## src/rtl/seq_pkg.sv

```systemverilog
// seq_pkg: note codes, frequency table, melody entry type, default melody and FSM states
package seq_pkg;
  localparam logic [3:0] REST = 4'd0;
  localparam logic [3:0] C4 = 4'd1;
  localparam logic [3:0] D4 = 4'd2;
  localparam logic [3:0] E4 = 4'd3;
  localparam logic [3:0] F4 = 4'd4;
  localparam logic [3:0] G4 = 4'd5;
  localparam logic [3:0] A4 = 4'd6;
  localparam logic [3:0] B4 = 4'd7;
  localparam logic [3:0] C5 = 4'd8;
  localparam logic [3:0] D5 = 4'd9;
  localparam logic [3:0] E5 = 4'd10;
  localparam logic [3:0] F5 = 4'd11;
  localparam logic [3:0] G5 = 4'd12;
  localparam int MELODY_LEN = 8;
  typedef struct packed {
    logic [3:0] code;
    logic [7:0] dur;
  } note_t;
  typedef enum logic [1:0] {IDLE, PLAY, GAP, DONE} state_t;
  localparam logic [31:0] FREQ_LUT [12] = '{
    32'd262, 32'd294, 32'd330, 32'd349, 32'd392, 32'd440,
    32'd494, 32'd523, 32'd587, 32'd659, 32'd698, 32'd784
  };
  localparam note_t MELODY [MELODY_LEN] = '{
    '{C4, 8'd4}, '{E4, 8'd4}, '{G4, 8'd4}, '{REST, 8'd2},
    '{C5, 8'd8}, '{G4, 8'd2}, '{E4, 8'd2}, '{C4, 8'd8}
  };
  // Codes outside 1..12 are silent.
  function automatic logic is_rest(input logic [3:0] c);
    return c == 4'd0 || c > 4'd12;
  endfunction
  function automatic logic [31:0] code_freq(input logic [3:0] c);
    return is_rest(c) ? 32'd0 : FREQ_LUT[c - 4'd1];
  endfunction
endpackage

```

## src/rtl/melody_rom.sv

```systemverilog
// melody_rom: combinational entry lookup, kept apart so the tune can change without touching the FSM
module melody_rom
  import seq_pkg::*;
#(
  parameter int IW = 3
) (
  input  logic [IW-1:0] idx,
  output note_t         note
);
  assign note = (32'(idx) < MELODY_LEN) ? MELODY[idx] : note_t'{REST, 8'd1};
endmodule

```

## src/rtl/note_sequencer.sv

```systemverilog
// note_sequencer: steps the melody table, timing notes and articulation gaps in tempo ticks
module note_sequencer
  import seq_pkg::*;
#(
  parameter int FCLK = 50_000_000,
  parameter int TICK_HZ = 100,
  parameter int GAP_TICKS = 2,
  parameter int NUM_NOTES = 8,
  localparam int IW = NUM_NOTES > 1 ? $clog2(NUM_NOTES) : 1
) (
  input  logic          clk,
  input  logic          reset_n,
  input  logic          start,
  input  logic          stop,
  input  logic          loop,
  output logic [31:0]   freq,
  output logic          onOff,
  output logic          busy,
  output logic [IW-1:0] note_idx,
  output logic          done
);
  localparam logic [31:0]   TICK_LAST = 32'(FCLK / TICK_HZ - 1);
  localparam logic [7:0]    GAP_LAST = 8'(GAP_TICKS - 1);
  localparam logic [IW-1:0] LAST_IDX = IW'(NUM_NOTES - 1);
  state_t state, state_n, adv_state;
  logic [31:0] tcnt, freq_n;
  logic [7:0] dcnt, dur_last;
  logic [IW-1:0] idx_n, adv_idx;
  logic on_n, adv, tick, at_last;
  note_t nxt;
  assign tick = tcnt == TICK_LAST;
  assign at_last = note_idx == LAST_IDX;
  assign adv_state = (at_last && !loop) ? DONE : PLAY;
  assign adv_idx = at_last ? '0 : note_idx + IW'(1);
  assign busy = state == PLAY || state == GAP;
  assign done = state == DONE;
  // The entry about to be entered drives the freq/onOff load on the transition edge.
  melody_rom #(.IW(IW)) u_rom (
    .idx (idx_n),
    .note(nxt)
  );
  // Next state, next entry and the registered tone outputs; adv marks any state entry.
  always_comb begin
    state_n = state;
    idx_n = note_idx;
    adv = 1'b0;
    case (state)
      IDLE: if (start) begin
        state_n = PLAY;
        idx_n = '0;
        adv = 1'b1;
      end
      PLAY: if (tick && dcnt == dur_last) begin
        adv = 1'b1;
        state_n = (GAP_TICKS > 0) ? GAP : adv_state;
        idx_n = (GAP_TICKS > 0) ? note_idx : adv_idx;
      end
      GAP: if (tick && dcnt == GAP_LAST) begin
        adv = 1'b1;
        state_n = adv_state;
        idx_n = adv_idx;
      end
      default: begin
        adv = 1'b1;
        state_n = IDLE;
      end
    endcase
    if (stop) begin
      adv = 1'b1;
      state_n = IDLE;
      idx_n = '0;
    end
    on_n = adv ? (state_n == PLAY && !is_rest(nxt.code)) : onOff;
    freq_n = !adv ? freq
           : (state_n == IDLE || state_n == DONE) ? '0
           : (state_n == PLAY && !is_rest(nxt.code)) ? code_freq(nxt.code)
           : freq;
  end
  // State, outputs and tick/duration counters; counters restart on every state entry.
  always_ff @(posedge clk or negedge reset_n) begin
    if (!reset_n) begin
      state <= IDLE;
      note_idx <= '0;
      freq <= '0;
      onOff <= 1'b0;
      tcnt <= '0;
      dcnt <= '0;
      dur_last <= '0;
    end else begin
      state <= state_n;
      note_idx <= idx_n;
      freq <= freq_n;
      onOff <= on_n;
      tcnt <= (adv || tick || state == IDLE) ? '0 : tcnt + 32'd1;
      dcnt <= (adv || state == IDLE) ? '0 : dcnt + 8'(tick);
      if (adv) dur_last <= (nxt.dur == 8'd0) ? 8'd0 : nxt.dur - 8'd1;
    end
  end
endmodule

```

## config.mk

```make
export PLATFORM = asap7
export DESIGN_NAME = note_sequencer
export DESIGN_NICKNAME = d
export VERILOG_FILES = /design/src/rtl/seq_pkg.sv /design/src/rtl/melody_rom.sv /design/src/rtl/note_sequencer.sv
export SDC_FILE = /design/constraint.sdc
export NUM_CORES = 1
export LEC_CHECK = 0
export BUFFER_PORTS_ARGS = -buffer_cell BUFx4_ASAP7_75t_R
export CORE_MARGIN = 1.2
export CORE_UTILIZATION = 55
export CORNER = BC
export CTS_BUF_LIST = BUFx16f_ASAP7_75t_R
export DETAILED_ROUTE_END_ITERATION = 10
export PLACE_DENSITY = 0.77
export SYNTH_ARGS = -nofsm -noshare
export SYNTH_HDL_FRONTEND = slang
export SYNTH_HIERARCHICAL = 1
export SYNTH_MINIMUM_KEEP_SIZE = 0
export SYNTH_SLANG_ARGS = --single-unit
```

## constraint.sdc

```tcl
# times in ps, capacitances in fF
create_clock -name clk -period 680 [get_ports clk]
set_input_delay 68 -clock clk [delete_from_list [all_inputs] [get_ports clk]]
set_output_delay 68 -clock clk [all_outputs]
set_load 2 [all_outputs]
```

==> impl_metrics.env, run 1 <==
export IMPL_wl_microns=1029
export IMPL_path_clk_slew_ps=8
export IMPL_die_area_sq_um=162.3
export IMPL_place_area_sq_um=63.70
export IMPL_die_w_microns=12.74
export IMPL_ys_seq_area_frac=0.4125
export IMPL_path_cells="AND4x1 > AND5x1 > AND4x2 > AND4x1 > XNOR2x2 > AO32x1 > AND2x2 > INVx2 > AND2x2 > AO21x1 > OR4x1 > OA21x2 > NAND2x1 > AO31x2 > AOI211x1 > AND2x2 > AO32x1"
export IMPL_tightest_slew_ps=119.9
export IMPL_cts_setup_buffers=0
export IMPL_cp_slowest_cell="DFFASRHQNx1"
export IMPL_yosysWarnings=33
export IMPL_place_congestion=0.5577
export IMPL_gr_total_overflow=0
export IMPL_grt_max_degree=65
export IMPL_path_max_fanout=14
export IMPL_required_ps=710
export IMPL_start_util=0.5738
export IMPL_place_hpwl_microns=758.6
export IMPL_hold_path_class="reg -> reg"
export IMPL_dr_first_iter_drc_count=78
export IMPL_track_usage=0.08077
export IMPL_cts_tree="done"
export IMPL_placementRows=37
export IMPL_crit_arrival_ps=519
export IMPL_die_height_microns=12.74
export IMPL_fin_total_pwr_mw=0.3133
export IMPL_stdcell_count=576
export IMPL_whs_ps=40.53
export IMPL_slowest_delay_ps=58
export IMPL_crit_buf_inv=1
export IMPL_finalCritPeriodShare=0.7201
export IMPL_startpoint_type="register"
export IMPL_slew_headroom=0.6253
export IMPL_crit_family="simple AND/OR/NAND/NOR gates"
export IMPL_first_pass_iters=3
export IMPL_cts_num_sinks=64
export IMPL_fin_nets=502
export IMPL_core_area_sq_um=102.5
export IMPL_final_area_sq_um=66.98
export IMPL_htreeDepth=3
export IMPL_vdd_drop_max_v=0.002094
export IMPL_p_leak_nw=33.89
export IMPL_cts_buffers_inserted=9
export IMPL_ys_seq_elements=64
export IMPL_drc=0
export IMPL_ant_nets=0
export IMPL_place_port_buffers=20
export IMPL_hold_viol_final=0
export IMPL_layout_common_cells="64 x DFFASRHQNx1, 64 x TIEHIx1, 45 x AND3x1"
export IMPL_crit_path_frequent_cell="AND2x2"
export IMPL_grt_pass1_wl_microns=1741
export IMPL_route_vias_total=3980
export IMPL_setup_tns_ps=0
export IMPL_outcome="finished clean"
export IMPL_wl_per_cell_microns=1.786
export IMPL_grt_pass1_vias=3774
export IMPL_area_growth_pct=13.88
export IMPL_min_period_ps=489.7
export IMPL_final_setup_viol_count=0
export IMPL_cts_resized=0
export IMPL_slew_viol_final=0
export IMPL_syn_instance_count=420
export IMPL_syn_area_per_cell_sq_um=0.1400
export IMPL_p_per_area_nw_per_um2=4677
export IMPL_diodes=0
export IMPL_synth_distinct_cells=41
export IMPL_critical_path_class="reg -> reg"
export IMPL_clock_path_buffers=2
export IMPL_critPathCaptureType="register"
export IMPL_maxCapViolCount=0
export IMPL_viasPerCell=6.910
export IMPL_rsz0062_at_grt="false"
export IMPL_io_pins=43
export IMPL_clock_fmax_ghz=2.042
export IMPL_drive_gt1_frac=0.2351
export IMPL_dpl_cell_count=560
export IMPL_clock_skew_ps=6.543
export IMPL_insertion_delay_ps=40
export IMPL_netlist_area_sq_um=58.82
export IMPL_hold_buffers=0
export IMPL_cts_root_buf="BUFx16f"
[synthesized netlist by cell type, drive strengths merged]
cell type,n,share of area
OR4,9,0.016
TIELO,2,0.0015
OR3,27,0.040
XNOR2,14,0.038
OR2,16,0.025
AO31,1,0.0040
AND4,10,0.018
XOR2,14,0.038
AO21,16,0.024
DFFASRHQN,64,0.41
OAI21,18,0.036
AOI21,10,0.020
NAND3,2,0.0055
NOR3,3,0.010
NOR2,9,0.013
OA211,6,0.012
AND2,15,0.024
MAJ,1,0.0022
AND5,7,0.014
OA21,6,0.010
AO211,1,0.0040
INV,34,0.027
OR5,5,0.0099
BUF,42,0.054
TIEHI,1,0.00074
NAND2,28,0.042
AOI211,2,0.0059
AND3,46,0.070
AO32,11,0.022
[layer usage]
layer,GRT usage,up-vias,part of all wire,routed length [microns]
M4,0.01847,35,0.077,79
M7,0,-,0,0
M5,0.02878,0,0.026,27
M2,0.1695,2232,0.36,368
M1,-,1502,-,-
M3,0.1756,211,0.54,553
M6,0,0,0,0
[cell type report]
cell class              count  area [sq um]
flip-flops and latches     64         24.26
fillers                   533         35.52
well taps                  74         2.158
clock inverters             7        0.3937
clock buffers               9         2.887
repair buffers             20         2.041
multi-input cells         277         29.70
inverters                  34         1.560
tie cells                  91         3.980
[power breakdown]
| part | switching [mW] | total (mW) | internal (mW) |
|---|---|---|---|
| registers | 0.00275 | 0.0908 | 0.0881 |
| clock network | 0.0656 | 0.188 | 0.123 |
| logic | 0.0209 | 0.0341 | 0.0132 |
| total | 0.0892 | 0.313 | 0.224 |
[worst paths after layout]
check,endpoint,slack [ps],from,cells past startpoint
min,dur_last[1],41,dur_last[1],1
min reg2reg,dur_last[1],41,dur_last[1],1
max reg2reg,freq[8],190,tcnt[24],17
max in group asynchronous,freq[1],597,reset_n,1
max,freq[8],190,tcnt[24],17
min in group asynchronous,tcnt[5],49,reset_n,1
[flip-flops by register name, summed over array words and instances, names as in the netlist]
| register | cells |
|---|---|
| note_idx | 3 |
| dcnt | 8 |
| dur_last | 8 |
| tcnt | 32 |
| freq | 10 |
| onOff | 1 |
| state | 2 |
[worst reg2reg max path, stage delays in order, from the launching register on]
cell	delay, ps
DFFASRHQNx1	58
AND4x1	28
AND5x1	30
AND4x2	45
AND4x1	33
XNOR2x2	21
AO32x1	17
AND2x2	23
INVx2	9
AND2x2	17
AO21x1	41
OR4x1	42
OA21x2	18
NAND2x1	9
AO31x2	21
AOI211x1	13
AND2x2	29
AO32x1	24
[metrics by stage]
| stage | util | setup WS [ps] |
|---|---|---|
| 5_1_grt | 0.6535 | 178.8 |
| 3_3_place_gp | 0.6215 | 210.4 |
| 2_1_floorplan | - | 230.4 |
| 6_report | 0.6535 | 190.3 |
| 3_5_place_dp | 0.6215 | 204.6 |
| 4_1_cts | 0.6535 | 196.4 |
[cells by family (layout without fill, tap and decap cells)]
group / Yosys count / in the layout / share of synthesized area
adders and majority gates: 1 / 1 / 0.002231
DFF: 64 / 64 / 0.4125
buffers and inverters: 76 / 70 / 0.08032
and+or+nand+nor: 177 / 177 / 0.2885
AOI/OAI and AO/OA: 71 / 71 / 0.1378
other: 3 / 91 / 0.002231
xor gates and xnor gates: 28 / 28 / 0.07635
No activity file was read; power rests on OpenSTA's default activity.
==> run 2, diff against run 1 <==
ABC_AREA = 1   (was unset)
PLACE_DENSITY = 0.79   (was 0.77)
clock period = 410 ps   (was 680 ps; I/O delays follow)
==> run 2 against run 1 <==
Effect of this change:
- register-to-register slack worse by 180 ps
- design area is 23% higher
- via count is 18% higher
- synthesized cell count is 29% higher
- die area is 16% higher
==> impl_metrics.env, run 2 <==
export IMPL_clock_path_buffers=2
export IMPL_finalCritPeriodShare=0.9771
export IMPL_final_setup_viol_count=0
export IMPL_insertion_delay_ps=38
export IMPL_min_period_ps=400.6
export IMPL_place_port_buffers=20
export IMPL_htreeDepth=3
export IMPL_path_max_fanout=13
export IMPL_ys_seq_area_frac=0.3456
export IMPL_combPwrFrac=0.212
export IMPL_cts_root_buf="BUFx16f"
export IMPL_fin_nets=664
export IMPL_diodes=0
export IMPL_power_frac_clock=0.517
export IMPL_synth_top_area_frac=0.3456
export IMPL_gr_total_overflow=0
export IMPL_clock_fmax_ghz=2.496
export IMPL_nFillCells=673
export IMPL_hold_path_class="in -> async"
export IMPL_wl_microns=1205
export IMPL_clock_skew_ps=3.771
export IMPL_largestRegisters="tcnt x32, freq x10"
export IMPL_route_vias_total=4689
export IMPL_startpoint_type="register"
export IMPL_p_per_area_nw_per_um2=7502
export IMPL_core_area_sq_um=124.3
export IMPL_io_pins=43
export IMPL_synth_distinct_cells=38
export IMPL_slew_viol_final=0
export IMPL_grt_pass1_wl_microns=2073
export IMPL_synth_ff_type="DFFASRHQNx1"
export IMPL_yosysWarnings=33
export IMPL_p_seq_frac=0.271
export IMPL_ant_nets=0
export IMPL_grt_max_degree=65
export IMPL_hold_viol_final=0
export IMPL_placementRows=41
export IMPL_wl_per_cell_microns=1.615
export IMPL_maxCapViolCount=0
export IMPL_area_growth_pct=17.59
export IMPL_critPathCaptureType="register"
export IMPL_layout_setup_ws_ps=9.378
export IMPL_syn_instance_count=542
export IMPL_tightest_slew_ps=138.9
export IMPL_netlist_top_cells_area="DFFASRHQNx1 35%, NOR2x1 8.1%, AOI21x1 7.1%, XOR2x2 5.3%, NAND2x1 5.1%"
export IMPL_place_area_sq_um=77.76
export IMPL_die_area_sq_um=187.6
export IMPL_internal_power_mw=0.4174
export IMPL_pre_cts_ws_ps=4.524
export IMPL_async_reset_ff_frac=1.000
export IMPL_p_sw_mw=0.2019
export IMPL_required_ps=432
export IMPL_whs_ps=20.66
export IMPL_cts_tree="done"
export IMPL_swShare=0.3260
export IMPL_synth_top_area_cell="DFFASRHQNx1"
export IMPL_reg2reg_slack_ps=9
export IMPL_layout_common_cells="71 x INVx1, 64 x NOR2x1, 64 x DFFASRHQNx1, 64 x TIEHIx1, 43 x AOI21x1"
export IMPL_place_congestion=0.5393
export IMPL_cts_buffers_inserted=9
export IMPL_start_util=0.5646
export IMPL_viasPerCell=6.286
export IMPL_netlist_area_sq_um=70.20
export IMPL_max_flop_register="tcnt"
export IMPL_critical_path_class="reg -> reg"
export IMPL_die_w_microns=13.70
export IMPL_drive_gt1_frac=0.2741
export IMPL_track_usage=0.08194
export IMPL_die_height_microns=13.70
export IMPL_outcome="finished clean"
export IMPL_syn_area_per_cell_sq_um=0.1295
export IMPL_dr_first_iter_drc_count=91
export IMPL_layout_commonest_cell="INVx1"
export IMPL_first_pass_iters=4
export IMPL_ys_top_cells_by_count="76 x INVx1, 65 x NOR2x1, 64 x DFFASRHQNx1"
export IMPL_slew_headroom=0.5659
export IMPL_place_hpwl_microns=918.4
export IMPL_crit_arrival_ps=422
export IMPL_fin_total_pwr_mw=0.6193
export IMPL_vdd_drop_max_v=0.005413
export IMPL_setup_tns_ps=0
export IMPL_grt_pass1_vias=4485
export IMPL_drc=0
export IMPL_path_clk_slew_ps=9
export IMPL_cts_num_sinks=64
export IMPL_p_leak_nw=45.67
export IMPL_yosysMostFrequentCell="INVx1"
export IMPL_rsz0062_at_grt="true"
export IMPL_final_area_sq_um=82.55
export IMPL_largest_reg_flops=32
export IMPL_ys_seq_elements=64
[run 2: critical path: stages (launching register included)]
cell         delay [ps]
DFFASRHQNx1          51
INVx4                 9
NAND2x2               8
NOR2x1                9
NAND2x1              15
NOR2x2               15
NAND2x2              14
NOR2x2               12
AND2x4               17
NAND2x2               8
OA21x2               18
OA211x2              30
INVx4                 9
AO21x1               20
NAND2x2              14
NOR2x2               12
NOR2x1               12
NOR2x1                8
INVx1                10
OA21x2               22
AOI21x1               9
NAND2x1              12
BUFx6f               20
AOI21x1              14
NOR2x2                8
[run 2: per-layer routing]
| layer | GRT usage | up-vias | wire length (microns) |
|---|---|---|---|
| M7 | 0 | - | 0 |
| M6 | 0 | 0 | 0 |
| M4 | 0.01594 | 34 | 82 |
| M1 | - | 1834 | - |
| M5 | 0.02992 | 0 | 35 |
| M2 | 0.1831 | 2598 | 456 |
| M3 | 0.1704 | 223 | 630 |
[run 2: final timing paths]
check | end | depth (start not counted) | from
max in group asynchronous | tcnt[11] | 1 | reset_n
worst min register to register | onOff | 1 | onOff
min in group clk | state[0] | 2 | stop
worst max register to register | freq[5] | 24 | tcnt[13]
worst max-delay path | freq[5] | 24 | tcnt[13]
worst min-delay path | freq[3] | 1 | reset_n
[run 2: metrics by stage]
step,util,std cells
2_1_floorplan,-,630
5_1_grt,0.6639,746
6_report,0.6639,746
3_3_place_gp,0.6254,716
4_1_cts,0.6536,733
3_5_place_dp,0.6254,716
[run 2: final cells by class]
class | count | area [sq um] | share of cell area
multi-input cells | 352 | 39.03 | 0.4728
repair buffers | 60 | 5.715 | 0.06923
clock buffers | 9 | 2.887 | 0.03497
well taps | 82 | 2.391 | 0.02897
tie cells | 91 | 3.980 | 0.04822
clock inverters | 7 | 0.4811 | 0.005828
flip-flops and latches | 64 | 24.26 | 0.2939
inverters | 81 | 3.805 | 0.04610
[run 2: repair_timing]
| item | CTS | global route |
|---|---|---|
| gates resized for setup | 0 | 3 |
| hold buffers | 0 | 0 |
| pin swaps | 1 | 12 |
| setup endpoints to repair | 3 | 10 |
| setup buffers | 1 | 13 |
[run 2: cell families after synthesis]
kind of cell	count (synthesis)	synth area share
other	3	0.001869
DFF	64	0.3456
buffers and inverters	123	0.09990
AOI/OAI and AO/OA	98	0.1547
and+or+nand+nor	228	0.3383
xor gates and xnor gates	26	0.05961
[run 2: power by group through the flow]
| stage | sequential (mW) | clock [mW] | combinational (mW) |
|---|---|---|---|
| floorplan | 0.169 | 0 | 0.108 |
| global placement | 0.170 | 0 | 0.127 |
| detailed placement | 0.170 | 0 | 0.129 |
| CTS | 0.168 | 0.322 | 0.129 |
| global route | 0.168 | 0.332 | 0.138 |
| finish | 0.168 | 0.320 | 0.131 |
==> run 3, diff against run 2 <==
PLACE_DENSITY = 0.76   (was 0.79)
clock period = 370 ps   (was 410 ps; I/O delays follow)
==> run 3 against run 2 <==
Effect of this change:
- largest power group unchanged
- non-clock buffer count up 38
- largest cell class unchanged
- clock skew down 0.43 ps
- the run now ends with setup timing unresolved
- combinational power up 18%
- sequential share of layout area down 1.1 points
- die area unchanged
- first-iteration DRC count down 15%
- count of clock-buffer cells in the layout unchanged
- utilization up 2.5 points
- via count up 3.0%
- cell count up 4.8%
- global-route usage up 0.29 points
- register-to-register slack worse by 28 ps
==> impl_metrics.env, run 3 (same netlist as run 2, synthesis figures left out) <==
export IMPL_gr_total_overflow=0
export IMPL_die_area_sq_um=187.6
export IMPL_viasPerCell=6.175
export IMPL_grt_pass1_wl_microns=2141
export IMPL_grt_max_degree=65
export IMPL_crit_arrival_ps=410
export IMPL_min_period_ps=388.6
export IMPL_layout_common_cells="76 x INVx1, 76 x BUFx3, 65 x NOR2x1"
export IMPL_critPathCaptureType="register"
export IMPL_crit_path_frequent_cell="NAND2x2"
export IMPL_path_cells="INVx4 > NAND2x2 > NOR2x1 > NAND2x2 > NOR2x2 > NAND2x2 > NOR2x2 > AND2x4 > NAND2x2 > OA21x2 > OA211x2 > INVx3 > AO21x1 > NAND2x2 > NOR2x1 > NOR2x1 > NOR2x1 > INVx1 > OA21x2 > AOI21x1 > NAND2x1 > BUFx3 > AOI21x1 > NOR2x2"
export IMPL_violations="setup timing"
export IMPL_largest_reg_flops=32
export IMPL_final_area_sq_um=85.61
export IMPL_crit_buf_inv=4
export IMPL_route_vias_total=4829
export IMPL_outcome="finished, violations left"
export IMPL_core_area_sq_um=124.3
export IMPL_critical_path_class="reg -> reg"
export IMPL_wl_per_cell_microns=1.610
export IMPL_required_ps=391
export IMPL_reg2reg_from="tcnt[13]"
export IMPL_layout_setup_ws_ps=-18.55
export IMPL_slew_headroom=0.6084
export IMPL_reg2reg_slack_ps=-19
export IMPL_clock_skew_ps=3.343
export IMPL_fin_util=0.6886
export IMPL_die_w_microns=13.70
export IMPL_multi_input_area_sq_um=39.09
export IMPL_crit_family="simple AND/OR/NAND/NOR gates"
export IMPL_hold_buffers=0
export IMPL_place_congestion=0.5288
export IMPL_max_flop_register="tcnt"
export IMPL_wl_microns=1259
export IMPL_dr_first_iter_drc_count=77
export IMPL_slowest_delay_ps=51
export IMPL_area_growth_pct=21.95
export IMPL_insertion_delay_ps=37
export IMPL_ant_nets=0
export IMPL_drc=0
export IMPL_rr_worst_depth=24
export IMPL_cp_depth=24
export IMPL_cts_root_buf="BUFx16f"
export IMPL_track_usage=0.08487
export IMPL_die_height_microns=13.70
export IMPL_first_pass_iters=3
export IMPL_final_setup_viol_count=17
export IMPL_startpoint_type="register"
export IMPL_path_clk_slew_ps=8
export IMPL_p_per_area_nw_per_um2=7954
export IMPL_htreeDepth=3
export IMPL_clock_path_buffers=2
export IMPL_maxCapViolCount=0
export IMPL_rsz0062_at_grt="true"
export IMPL_drive_gt1_frac=0.3043
export IMPL_tightest_slew_ps=125.3
export IMPL_cts_tree="done"
export IMPL_cp_slowest_cell="DFFASRHQNx1"
export IMPL_ff_latch_area_sq_um=24.26
export IMPL_nFillCells=699
export IMPL_finalCritPeriodShare=1.050
export IMPL_p_leak_nw=50.01
export IMPL_hold_path_class="in -> async"
export IMPL_cts_num_sinks=64
export IMPL_io_pins=43
export IMPL_start_util=0.5646
export IMPL_place_port_buffers=20
export IMPL_r2r_end="freq[8]"
export IMPL_diodes=0
export IMPL_slew_viol_final=0
export IMPL_startpoint="tcnt[13]"
export IMPL_place_hpwl_microns=972.3
export IMPL_vdd_drop_max_v=0.005027
export IMPL_placementRows=41
export IMPL_grt_pass1_vias=4730
export IMPL_path_max_fanout=6
export IMPL_largestRegisters="tcnt x32, freq x10"
export IMPL_hold_viol_final=0
export IMPL_cts_buffers_inserted=9
export IMPL_clock_fmax_ghz=2.574
export IMPL_place_area_sq_um=81.40
export IMPL_fin_nets=702
-- run 3: final cells by class --
class | count | area share
Sequential cell | 64 | 0.2834
Inverter | 81 | 0.04411
Tie cell | 91 | 0.04649
Timing Repair Buffer | 98 | 0.1049
Clock buffer | 9 | 0.03372
Multi-Input combinational cell | 352 | 0.4566
Clock inverter | 5 | 0.002895
Tap cell | 82 | 0.02793
-- run 3: where the power goes --
group	internal [mW]	total (mW)	switching, mW
logic	0.0622	0.155	0.0925
registers	0.179	0.187	0.00784
clock network	0.223	0.340	0.117
total	0.464	0.681	0.217
-- run 3: per-stage QoR --
| step | hold slack [ps] | instances | setup TNS [ps] | power (mW) | worst slack, ps |
|---|---|---|---|---|---|
| floorplan | 20.10 | 630 | -574.1 | 0.3069 | -48.59 |
| global placement | 37.63 | 757 | -65.64 | 0.3392 | -6.917 |
| detailed placement | 39.70 | 757 | -159.3 | 0.3411 | -15.74 |
| CTS | 20.34 | 776 | -171.3 | 0.6813 | -16.70 |
| global route | 20.33 | 782 | -464.9 | 0.6998 | -35.40 |
| finish | 21.58 | 782 | -202.2 | 0.6810 | -18.55 |
-- run 3: worst max path at each step --
stage,endpoint,slack [ps]
2_1_floorplan,freq[1],-49
3_3_place_gp,freq[7],-7
3_5_place_dp,freq[0],-16
4_1_cts,freq[0],-17
5_1_grt,freq[8],-35
6_report,freq[8],-19
-- run 3: worst register-to-register path, stage by stage, from the launching register on --
cell	delay (ps)
DFFASRHQNx1	51
INVx4	9
NAND2x2	8
NOR2x1	12
NAND2x2	13
NOR2x2	12
NAND2x2	12
NOR2x2	11
AND2x4	16
NAND2x2	8
OA21x2	17
OA211x2	29
INVx3	11
AO21x1	20
NAND2x2	12
NOR2x1	13
NOR2x1	14
NOR2x1	9
INVx1	9
OA21x2	21
AOI21x1	9
NAND2x1	14
BUFx3	21
AOI21x1	13
NOR2x2	8
-- run 3: timing repair --
action                                  in CTS  in global routing
pin swaps                                    8                  6
endpoints found under the setup margin      17                 17
setup buffers                                5                  5
resized for setup                            1                  2
gates cloned                                 0                  1
-- run 3: routing by layer --
layer | track usage | vias to the layer above | wire length (microns)
M7 | 0 | - | 0
M1 | - | 1907 | -
M3 | 0.1837 | 217 | 669
M5 | 0.02693 | 0 | 33
M4 | 0.01635 | 41 | 81
M6 | 0 | 0 | 0
M2 | 0.1846 | 2664 | 474
